`src/rtl/y86_dmem_arbiter_pkg.sv`:
```
// Shared definitions for the Y86 data-memory arbiter: status codes, FSM states,
// owner encoding and the default memory depth.
package y86_mem_pkg;

    localparam logic [2:0] STAT_AOK = 3'b000;
    localparam logic [2:0] STAT_INS = 3'b001;
    localparam logic [2:0] STAT_ADR = 3'b010;
    localparam logic [2:0] STAT_HLT = 3'b100;

    localparam int DEF_MEM_WORDS = 4096;

    typedef enum logic [1:0] {
        IDLE   = 2'd0,
        ACCESS = 2'd1,
        RESP   = 2'd2
    } state_e;

    typedef enum logic {
        OWN_P = 1'b0,
        OWN_D = 1'b1
    } owner_e;

endpackage

```
`src/rtl/y86_dmem_arbiter_starve_ctr.sv`:
```
// Saturating counter of consecutive pipeline grants made while the debug port
// waits; sat tells the arbiter to hand the next slot to the debug port.
module y86_starve_ctr #(
    parameter int MAX_STARVE = 4
) (
    input  logic clk,
    input  logic rst_n,
    input  logic inc,
    input  logic clr,
    output logic sat
);

    localparam int CW = $clog2(MAX_STARVE + 1);
    localparam logic [CW-1:0] CNT_MAX = CW'(MAX_STARVE);

    logic [CW-1:0] cnt_q, cnt_d;

    always_comb begin
        cnt_d = cnt_q;
        if (clr) begin
            cnt_d = '0;
        end else if (inc && (cnt_q != CNT_MAX)) begin
            cnt_d = cnt_q + CW'(1);
        end
    end

    always_ff @(posedge clk or negedge rst_n) begin
        if (!rst_n) begin
            cnt_q <= '0;
        end else begin
            cnt_q <= cnt_d;
        end
    end

    assign sat = (cnt_q == CNT_MAX);

endmodule

```
`src/rtl/y86_dmem_arbiter.sv`:
```
// Shares the single-port data memory between the pipeline memory stage (P) and
// the debug/loader port (D); every access takes IDLE -> ACCESS -> RESP.
module y86_dmem_arbiter
    import y86_mem_pkg::*;
#(
    parameter int MEM_WORDS  = DEF_MEM_WORDS,
    parameter int AW         = $clog2(MEM_WORDS),
    parameter int MAX_STARVE = 4
) (
    input  logic          clk,
    input  logic          rst_n,
    input  logic          p_req,
    input  logic          p_we,
    input  logic [63:0]   p_addr,
    input  logic [63:0]   p_wdata,
    output logic          p_done,
    output logic [63:0]   p_rdata,
    output logic [2:0]    p_stat,
    output logic          p_stall,
    input  logic          d_req,
    input  logic          d_we,
    input  logic [63:0]   d_addr,
    input  logic [63:0]   d_wdata,
    output logic          d_done,
    output logic [63:0]   d_rdata,
    output logic [2:0]    d_stat,
    output logic          mem_en,
    output logic          mem_we,
    output logic [AW-1:0] mem_addr,
    output logic [63:0]   mem_wdata,
    input  logic [63:0]   mem_rdata
);

    localparam logic [63:0] ADDR_LIMIT = 64'(MEM_WORDS);

    state_e        state_q, state_d;
    owner_e        owner_q, owner_d;
    logic          we_q, we_d;
    logic          err_q, err_d;
    logic [AW-1:0] addr_q, addr_d;
    logic [63:0]   wdata_q, wdata_d;

    logic arb, grant_p, grant_d, starve_sat;

    // D only displaces a concurrent P request once P has had its run of grants.
    assign arb     = (state_q == IDLE) && (p_req || d_req);
    assign grant_d = arb && d_req && (!p_req || starve_sat);
    assign grant_p = arb && !grant_d;

    y86_starve_ctr #(.MAX_STARVE(MAX_STARVE)) u_starve (
        .clk   (clk),
        .rst_n (rst_n),
        .inc   (grant_p && d_req),
        .clr   (grant_d || ((state_q == IDLE) && !d_req)),
        .sat   (starve_sat)
    );

    always_ff @(posedge clk or negedge rst_n) begin
        if (!rst_n) begin
            state_q <= IDLE;
            owner_q <= OWN_P;
            we_q    <= 1'b0;
            err_q   <= 1'b0;
            addr_q  <= '0;
            wdata_q <= '0;
        end else begin
            state_q <= state_d;
            owner_q <= owner_d;
            we_q    <= we_d;
            err_q   <= err_d;
            addr_q  <= addr_d;
            wdata_q <= wdata_d;
        end
    end

    // The range check is folded into err at latch time, so only AW address bits are kept.
    always_comb begin
        state_d = state_q;
        owner_d = owner_q;
        we_d    = we_q;
        err_d   = err_q;
        addr_d  = addr_q;
        wdata_d = wdata_q;
        case (state_q)
            IDLE: begin
                if (grant_d) begin
                    state_d = ACCESS;
                    owner_d = OWN_D;
                    we_d    = d_we;
                    err_d   = (d_addr >= ADDR_LIMIT);
                    addr_d  = d_addr[AW-1:0];
                    wdata_d = d_wdata;
                end else if (grant_p) begin
                    state_d = ACCESS;
                    owner_d = OWN_P;
                    we_d    = p_we;
                    err_d   = (p_addr >= ADDR_LIMIT);
                    addr_d  = p_addr[AW-1:0];
                    wdata_d = p_wdata;
                end
            end
            ACCESS:  state_d = RESP;
            RESP:    state_d = IDLE;
            default: state_d = IDLE;
        endcase
    end

    always_comb begin
        mem_en    = 1'b0;
        mem_we    = 1'b0;
        mem_addr  = '0;
        mem_wdata = '0;
        p_done    = 1'b0;
        p_rdata   = '0;
        p_stat    = STAT_AOK;
        d_done    = 1'b0;
        d_rdata   = '0;
        d_stat    = STAT_AOK;
        case (state_q)
            ACCESS: begin
                if (!err_q) begin
                    mem_en    = 1'b1;
                    mem_we    = we_q;
                    mem_addr  = addr_q;
                    mem_wdata = wdata_q;
                end
            end
            RESP: begin
                if (owner_q == OWN_P) begin
                    p_done  = 1'b1;
                    p_stat  = err_q ? STAT_ADR : STAT_AOK;
                    p_rdata = (!err_q && !we_q) ? mem_rdata : 64'd0;
                end else begin
                    d_done  = 1'b1;
                    d_stat  = err_q ? STAT_ADR : STAT_AOK;
                    d_rdata = (!err_q && !we_q) ? mem_rdata : 64'd0;
                end
            end
            default: ;
        endcase
    end

    assign p_stall = p_req && !p_done;

endmodule

```
`config.mk`:
```
export PLATFORM = ihp-sg13g2
export DESIGN_NAME = y86_dmem_arbiter
export DESIGN_NICKNAME = d
export VERILOG_FILES = /design/src/rtl/y86_dmem_arbiter_pkg.sv /design/src/rtl/y86_dmem_arbiter_starve_ctr.sv /design/src/rtl/y86_dmem_arbiter.sv
export SDC_FILE = /design/constraint.sdc
export NUM_CORES = 1
export LEC_CHECK = 0
export BUFFER_PORTS_ARGS = -buffer_cell sg13g2_buf_2
export CORE_ASPECT_RATIO = 1.4
export CORE_MARGIN = 25
export CORE_UTILIZATION = 35
export CTS_BUF_LIST = sg13g2_buf_4 sg13g2_buf_8 sg13g2_buf_16
export DETAILED_ROUTE_END_ITERATION = 8
export GPL_TIMING_DRIVEN = 0
export PLACE_DENSITY = 0.73
export SYNTH_ARGS = -nofsm -noshare
export SYNTH_HDL_FRONTEND = slang
export SYNTH_SLANG_ARGS = --single-unit
```
`constraint.sdc`:
```
create_clock -name clk -period 3.2 [get_ports clk]
set_input_delay 0.16 -clock clk [delete_from_list [all_inputs] [get_ports clk]]
set_output_delay 0.16 -clock clk [all_outputs]
set_load 0.01 [all_outputs]
```
==> reports/results.tsv, run 1 <==
metric	value	unit
status	finished with violations	
failing checks	fanout limit	
die area	0.0511	mm²
Internal	3.35	mW
CTS resizes	0	
Pwr Density	264	mW/mm²
max_slew headroom	85.6	%
Synth Register Bits	84	
Max Freq	538	MHz
post-synthesis xor/xnor area fraction	0.135	%
PortBufs	536	
Worst-path clk slew	0.03	ns
Syn. warnings	1	
predominant post-synthesis flop cell	dfrbpq_1	
r2r endpoint	wdata_q[61]$_DFFE_PN0P_	
Area Overhead vs Synth	57.9	%
unrepaired setup endpoints after global routing	no	
leakage power	942	nW
WL final	49300	µm
antenna violations before repair	0	
period utilization	58.1	%
top-level I/O count	541	
worst hold path cell count	3	
CTS tree	built	
r2r setup slk	1.45	ns
final std cells w/o fill	1452	
Max clock buf depth	2	
Sw Share	25.5	%
largest net degree at the start of global routing	17	
max-fanout violation count	1	
Sinks on Clock Net	84	
DIE HEIGHT	258	µm
first-pass GRT wire length	66600	µm
Critical Path End Type	output port	
# hold bufs at CTS	0	
Critical Path RT	3.04	ns
combinational share of power	25.4	%
Die W	198	µm
Flop pwr share	49.6	%
largest family of logic cells by synthesized area	simple AND/OR/NAND/NOR gates	
NetSw	1.15	mW
Vias	7953	
slowest cell on the critical path	buf_1	
final setup skew	0.00253	ns
cells after synthesis	808	
Mean Syn Cell Area	13.3	µm²
critical path cell sequence	nor2_1 > buf_2 > buf_1 > buf_1 > buf_1 > nand2_1 > nor2_1 > buf_2	
Final Max Slew Viols	0	
Avg WL per Cell	33.9	µm
Reg-to-Reg Start	u_starve.cnt_q[1]$_DFFE_PN0P_	
number of global-route vias before repair	7798	
# rows	54	
Setup violations, final	0	
Peak supply drop	4.26	mV
clock latency on the worst-skew pair	0.30	ns
Post-CTS Setup Repair Bufs	0	
gp weighted congestion	0.663	
global route total overflow	0	
CTS buffer count	17	
core area	0.0302	mm²
Tap Count	0	
H-tree depth	4	
DP HPWL	43600	µm
minimum hold slack	0.0604	ns
DR DRC count	0	
synthesized area	0.0108	mm²
antenna cells	0	
Compound-Gate Fraction of Synth Area	15.3	%
critical path's most frequent cell	buf_1	
Starting Density	35.7	%
most common cell after layout, fill and taps aside	buf_2	
worst hold path startpoint	p_addr[9]	
DRT antenna net count	0	
hold endpoint	addr_q[9]$_DFFE_PN0P_	
Clock Tree Root	buf_8	
post-layout net count	1768	
Hold WC Path Type	input port to register	
DRT iter0 DRCs	534	
mux cell area share after synthesis	0	%
sequential share of the synthesized area	38.1	%
fraction of layout cells with a size suffix above 1	43.5	%
Setup CP Type	register to output port	
CP arrival	1.70	ns
Final min period	1.86	ns
CP peak stage delay	0.22	ns
Least-Margin Pin Slew	0.361	ns
final hold viol count	0	
FF-to-FF path depth	10	
most frequent cells in the layout	554 x buf_2, 156 x and2_1, 147 x nand2_1	
Distinct cells, synth	29	
Clk pwr share	25.0	%
max cap viols	0	
GRT Overall Usage	12.3	%
TritonRoute pass-1 iters	4	
Via-to-Cell Ratio	5.48	
placed cell count	1423	
CP max FO	8	
fill count	1788	
Worst setup SP type	register	
setup TNS	0	ns
post-synthesis simple-gate area fraction	36.7	%
-- power by group through the flow --
| stage | clock (mW) | sequential (mW) | combinational [mW] |
|---|---|---|---|
| detailed placement | 0 | 2.25 | 1.14 |
| global route | 1.18 | 2.27 | 1.28 |
| floorplan | 0 | 2.20 | 0.680 |
| finish | 1.12 | 2.23 | 1.14 |
| global placement | 0 | 2.23 | 1.02 |
| CTS | 1.14 | 2.24 | 1.14 |
-- stage by stage --
step                setup slack, ns  utilization [%]  total power [mW]  area, µm²
floorplan                      2.18                -              2.88      10800
global placement               1.68             51.9              3.25      15700
detailed placement             1.48             53.8              3.39      16200
CTS                            1.30             56.5              4.52      17000
global route                   1.17             56.5              4.72      17000
finish                         1.34             56.5              4.50      17000
-- kinds of logic (layout without fill, tap and decap cells) --
group,after synthesis,after routing
other,1,4
and+or+nand+nor,483,483
DFF,84,84
xor gates and xnor gates,1,1
AOI/OAI and AO/OA,163,163
buffers and inverters,76,717
-- Yosys cell counts (4+ instances only) --
cell | number | share of area, %
and2_1 | 156 | 13
nand4_1 | 5 | 0.50
nor2_1 | 134 | 9.0
inv_1 | 4 | 0.20
buf_2 | 18 | 1.5
dfrbpq_1 | 84 | 38
nor4_1 | 28 | 2.8
a21oi_1 | 47 | 4.0
nand2_1 | 147 | 9.9
nand2b_1 | 4 | 0.34
buf_16 | 4 | 1.7
a21oi_2 | 30 | 4.0
buf_1 | 26 | 1.7
buf_4 | 7 | 0.94
buf_8 | 16 | 3.5
o21ai_1 | 83 | 7.0
-- metal layers --
metal / part of all wire (%) / track usage [%] / wire length, µm
Metal2: 47 / 29.3 / 23400
Metal5: 0.11 / 0 / 56
Metal4: 5.3 / 1.20 / 2590
Metal3: 47 / 19.9 / 23200
-- final cells by class --
type	count	area (µm²)	area share, %
Tie cell	4	29.0	0.170
Timing Repair Buffer	612	5410	31.8
Sequential cell	84	4120	24.2
Clock buffer	17	749	4.40
Multi-Input combinational cell	647	5620	33.0
Buffer	71	1010	5.94
Clock inverter	12	65.3	0.383
Inverter	5	29.0	0.170
-- state kept, by name, indices dropped and copies added, names as in the netlist --
signal / count
addr_q: 12
err_q: 1
owner_q: 1
state_q: 2
u_starve.cnt_q: 3
wdata_q: 64
we_q: 1
-- worst max-delay path, delay by kind of cell (launching register included) --
kind	cells	cell delay (ns)
buf+inv	5	0.76
flops	1	0.18
simple gates	3	0.46
-- how the worst max path moves through the flow --
stage / start / end / slack (ns) / cells after the start
final: err_q$_DFFE_PN0P_ / d_rdata[29] / 1.34 / 8
after detailed placement: u_starve.cnt_q[1]$_DFFE_PN0P_ / addr_q[7]$_DFFE_PN0P_ / 1.48 / 10
after CTS: state_q[0]$_DFFE_PN0P_ / mem_wdata[54] / 1.30 / 9
after floorplan: u_starve.cnt_q[1]$_DFFE_PN0P_ / addr_q[0]$_DFFE_PN0P_ / 2.18 / 8
after global routing: state_q[0]$_DFFE_PN0P_ / mem_wdata[52] / 1.17 / 9
after global placement: rst_n / wdata_q[19]$_DFFE_PN0P_ / 1.68 / 1
Power figures use the tool's default switching activity.
==> run 2: changes to the inputs <==
- PLACE_DENSITY: 0.73 -> 0.76
- clock period: 3.2 -> 1.65 ns (I/O delays scaled with it)
==> reports/results.tsv, run 2 (synthesized netlist as in run 1, its figures left out) <==
metric	value	unit
final setup skew	0.00233	ns
wl on Metal2	24300	µm
Clock Tree Root	buf_8	
WL Metal4	2770	µm
CTS tree	built	
Worst setup SP type	register	
Setup CP Type	register to output port	
DIE HEIGHT	258	µm
Post-CTS Setup Repair Bufs	0	
H-tree depth	4	
CP endpoint	p_rdata[31]	
max reg flops	64	
Buf+Inv Stages, Crit Path	5	
Critical Path RT	1.57	ns
top-level I/O count	541	
leakage power	909	nW
antenna cells	0	
worst hold path cell count	3	
TritonRoute pass-1 iters	5	
Critical Path End Type	output port	
critical path depth in cells	8	
status	finished with violations	
clock latency on the worst-skew pair	0.29	ns
Most flops, register	wdata_q	
critical path cell sequence	nor2_1 > buf_2 > buf_2 > buf_1 > buf_2 > nand2_1 > nor2_1 > buf_2	
DRT antenna net count	0	
largest net degree at the start of global routing	17	
Max clock buf depth	2	
failing checks	fanout limit	
Largest regs	wdata_q (64), addr_q (12), u_starve.cnt_q (3)	
CP arrival	1.49	ns
max-fanout violation count	1	
r2r endpoint	wdata_q[51]$_DFFE_PN0P_	
Final Max Slew Viols	0	
Starting Density	35.7	%
# rows	54	
Max Freq	636	MHz
fraction of layout cells with a size suffix above 1	43.3	%
number of global-route vias before repair	8141	
Metal3 WL	23500	µm
DP HPWL	43200	µm
Pwr Density	489	mW/mm²
global route total overflow	0	
max_slew headroom	88.3	%
first-pass GRT wire length	69300	µm
Sinks on Clock Net	84	
most common cell after layout, fill and taps aside	buf_2	
Avg WL per Cell	33.5	µm
GRT Overall Usage	12.7	%
die area	0.0511	mm²
Tot Pwr	8.84	mW
WL final	50500	µm
max cap viols	0	
CP peak stage delay	0.19	ns
CP max FO	8	
post-layout net count	1826	
final hold viol count	0	
FF-to-FF path depth	10	
Peak supply drop	13.8	mV
final core occ	59.9	%
CP top delay family	buffers and inverters	
Reg-to-Reg Start	u_starve.cnt_q[1]$_DFFE_PN0P_	
Cell Area, Placed	0.0162	mm²
period utilization	95.2	%
core area	0.0302	mm²
final std cells w/o fill	1510	
PortBufs	536	
placed cell count	1423	
Hold WC Path Type	input port to register	
Area Overhead vs Synth	67.5	%
Least-Margin Pin Slew	0.293	ns
r2r setup slk	0.15	ns
critical path's most frequent cell	buf_2	
unrepaired setup endpoints after global routing	no	
CTS buffer count	17	
Final min period	1.57	ns
Worst-path clk slew	0.03	ns
most frequent cells in the layout	566 x buf_2, 156 x and2_1, 146 x nand2_1	
Vias	8413	
slowest cell on the critical path	dfrbpq_1	
DRT iter0 DRCs	592	
antenna violations before repair	0	
crit path launch	err_q$_DFFE_PN0P_	
DR DRC count	0	
gp weighted congestion	0.659	
Tap Count	0	
Setup violations, final	0	
Die W	198	µm
Via-to-Cell Ratio	5.57	
Design Area, Final	0.0181	mm²
-- run 2: changes by cell type in the layout (fill, tap and decap cells not counted), moves of 2 or more --
cell	delta
dlygate4sd3_1	+58
buf_1	-17
buf_2	+12
buf_4	+4
nor2b_1	-2
nor2b_2	+2
-- run 2: worst min-delay path, cell delays in order --
cell and delay, ns:
buf_2 0.06, a21oi_2 0.07, o21ai_1 0.06
-- run 2: metrics by stage --
step,TNS (ns),hold WS (ns),setup slack (ns)
global route,0,0.00153,0.000760
floorplan,0,0.180,0.635
global placement,0,0.267,0.227
detailed placement,-1.23,0.275,-0.103
finish,0,0.0196,0.0787
CTS,0,0.00103,0.0227
-- run 2: what timing repair did --
item / in CTS / in global routing
endpoints found under the hold margin: 57 / 1
resized for setup: 12 / 17
endpoints found under the setup margin: 67 / 76
hold buffers: 57 / 1
-- run 2: layout make-up --
| type | instances | area [µm²] |
|---|---|---|
| Clock buffer | 17 | 749 |
| Buffer | 71 | 1030 |
| Clock inverter | 12 | 65.3 |
| Fill cell | 1671 | 12100 |
| Multi-Input combinational cell | 647 | 5640 |
| Sequential cell | 84 | 4120 |
| Timing Repair Buffer | 670 | 6410 |
| Tie cell | 4 | 29.0 |
| Inverter | 5 | 30.8 |
-- run 2: worst min path at each step --
| stage | start | slack, ns | endpoint |
|---|---|---|---|
| floorplan | rst_n | 0.18 | addr_q[0]$_DFFE_PN0P_ |
| global route | p_wdata[46] | 0.002 | wdata_q[46]$_DFFE_PN0P_ |
| global placement | state_q[1]$_DFFE_PN0P_ | 0.27 | state_q[1]$_DFFE_PN0P_ |
| detailed placement | wdata_q[1]$_DFFE_PN0P_ | 0.27 | wdata_q[1]$_DFFE_PN0P_ |
| finish | p_wdata[51] | 0.02 | wdata_q[51]$_DFFE_PN0P_ |
| CTS | p_wdata[62] | 0.001 | wdata_q[62]$_DFFE_PN0P_ |
-- run 2: power by group --
group	internal (mW)	switching, mW
combinational	1.07	1.26
sequential	4.05	0.288
clock	1.47	0.699
total	6.59	2.25
-- run 2: routing by layer --
layer	global-route usage, %	part of all wire [%]
Metal2	30.9	48
Metal3	20.2	46
Metal4	0.800	5.5
Metal5	0	0.047
==> run 3: changes to the inputs <==
- BUFFER_PORTS_ARGS: -buffer_cell sg13g2_buf_2 -> default
- DONT_BUFFER_PORTS: default -> 1
- PLACE_DENSITY: 0.76 -> default
- PLACE_DENSITY_LB_ADDON: default -> 0.3
==> reports/results.tsv, run 3 (synthesized netlist as in run 1, its figures left out) <==
metric	value	unit
CP max FO	8	
DRT iter0 DRCs	651	
Most flops, register	wdata_q	
clock latency on the worst-skew pair	0.30	ns
gp weighted congestion	0.710	
unrepaired setup endpoints after global routing	no	
Vias	6939	
Setup violations, final	0	
Via-to-Cell Ratio	6.47	
period utilization	95.2	%
status	finished with violations	
GRT Overall Usage	11.4	%
CP peak stage delay	0.40	ns
Internal	6.56	mW
most frequent cells in the layout	157 x dlygate4sd3_1, 154 x and2_1, 146 x nand2_1	
Peak supply drop	9.08	mV
Final min period	1.57	ns
most common cell after layout, fill and taps aside	dlygate4sd3_1	
CP top delay family	buffers and inverters	
Largest regs	wdata_q (64), addr_q (12), u_starve.cnt_q (3)	
antenna violations before repair	0	
post-layout net count	1388	
Reg-to-Reg Start	u_starve.cnt_q[1]$_DFFE_PN0P_	
Clk pwr share	24.7	%
CP arrival	1.74	ns
Critical Path End Type	register	
first-pass GRT wire length	60900	µm
Worst setup SP type	register	
# rows	54	
Sw Share	25.1	%
antenna cells	0	
max_slew headroom	87.9	%
max cap viols	0	
Hold WC Path Type	input port to register	
Area Overhead vs Synth	38.5	%
critical path cell sequence	nand2b_2 > o21ai_1 > nand2_1 > buf_8 > buf_4 > buf_1 > a21oi_1 > dlygate4sd3_1 > o21ai_1	
DRT antenna net count	0	
Avg WL per Cell	43.5	µm
CTS tree	built	
critical path's most frequent cell	o21ai_1	
final setup skew	0.00740	ns
die area	0.0511	mm²
NetSw	2.20	mW
Tap Count	0	
Flop pwr share	49.4	%
top-level I/O count	541	
max-fanout violation count	1	
placed cell count	868	
final hold viol count	0	
slowest cell on the critical path	dlygate4sd3_1	
Buf+Inv Stages, Crit Path	4	
Sinks on Clock Net	84	
DP HPWL	37100	µm
Setup CP Type	register to register	
number of global-route vias before repair	6575	
Critical Path RT	1.82	ns
Clock Tree Root	buf_8	
core area	0.0302	mm²
TritonRoute pass-1 iters	5	
Final Max Slew Viols	0	
crit path launch	u_starve.cnt_q[1]$_DFFE_PN0P_	
CTS buffer count	17	
Max Freq	637	MHz
max reg flops	64	
Starting Density	35.7	%
DR DRC count	0	
final std cells w/o fill	1072	
combinational share of power	25.9	%
Least-Margin Pin Slew	0.304	ns
Max clock buf depth	2	
worst hold path startpoint	d_req	
leakage power	1080	nW
failing checks	fanout limit	
fraction of layout cells with a size suffix above 1	14.8	%
WL final	46600	µm
Pwr Density	586	mW/mm²
global route total overflow	0	
PortBufs	0	
DIE HEIGHT	258	µm
largest net degree at the start of global routing	40	
final core occ	49.5	%
Worst-path clk slew	0.03	ns
Die W	198	µm
H-tree depth	4	
## run 3: cell types whose count changed in the layout (fill, tap and decap cells not counted), sizes merged
cell / previous run / this run
dlygate4sd3: 58 / 157
buf: 700 / 163
## run 3: layout make-up
cell class | count | area (µm²)
Buffer | 71 | 1020
Clock buffer | 17 | 749
Clock inverter | 12 | 65.3
Fill cell | 1724 | 15200
Inverter | 5 | 30.8
Multi-Input combinational cell | 647 | 5760
Sequential cell | 84 | 4120
Tie cell | 4 | 29.0
Timing Repair Buffer | 232 | 3170
## run 3: path summary, 6_finish.rpt
path                                                  to  slack, ns  depth (start not counted)
max reg2reg                      wdata_q[22]$_DFFE_PN0P_       0.08                          9
min in group asynchronous               we_q$_DFFE_PN0P_       0.37                          1
min reg2reg                      wdata_q[43]$_DFFE_PN0P_       0.28                          2
min                        u_starve.cnt_q[1]$_DFFE_PN0P_       0.02                          3
max                              wdata_q[22]$_DFFE_PN0P_       0.08                          9
max in group asynchronous        wdata_q[10]$_DFFE_PN0P_       0.53                          4
## run 3: routing by layer
layer   GRT usage, %  wire length, µm
Metal2          27.0            20800
Metal3          18.1            22100
Metal4          1.56             3620
Metal5             0               56
## run 3: power by group through the flow
stage | registers (mW) | logic, mW | clock network [mW]
after floorplan | 4.27 | 1.32 | 0
after global placement | 4.33 | 1.68 | 0
after detailed placement | 4.35 | 1.87 | 0
after CTS | 4.33 | 2.19 | 2.22
after global routing | 4.40 | 2.51 | 2.29
final | 4.33 | 2.27 | 2.16
## run 3: per-stage QoR
stage	cell area, µm²	hold slack, ns	setup WS, ns	setup TNS [ns]	total power, mW
3_3_place_gp	10800	0.216	0.358	0	6.01
4_1_cts	14600	0.00151	0.000425	0	8.74
3_5_place_dp	11200	0.217	-0.132	-1.87	6.22
5_1_grt	14900	0.0106	0.00347	0	9.20
6_report	14900	0.0180	0.0800	0	8.76
2_1_floorplan	10800	0.180	0.635	0	5.59
## run 3: worst register-to-register path, stage by stage, from the launching register on
cell and delay, ns:
dfrbpq_1 0.21, nand2b_2 0.14, o21ai_1 0.10, nand2_1 0.09, buf_8 0.12, buf_4 0.09, buf_1 0.13, a21oi_1 0.13
dlygate4sd3_1 0.40, o21ai_1 0.05
## run 3: what timing repair did
action,in CTS,in global routing
gates resized for setup,10,58
hold endpoints to repair,116,0
hold buffers,157,0
setup endpoints to repair,46,160
setup buffers,0,1
pin swaps,0,2
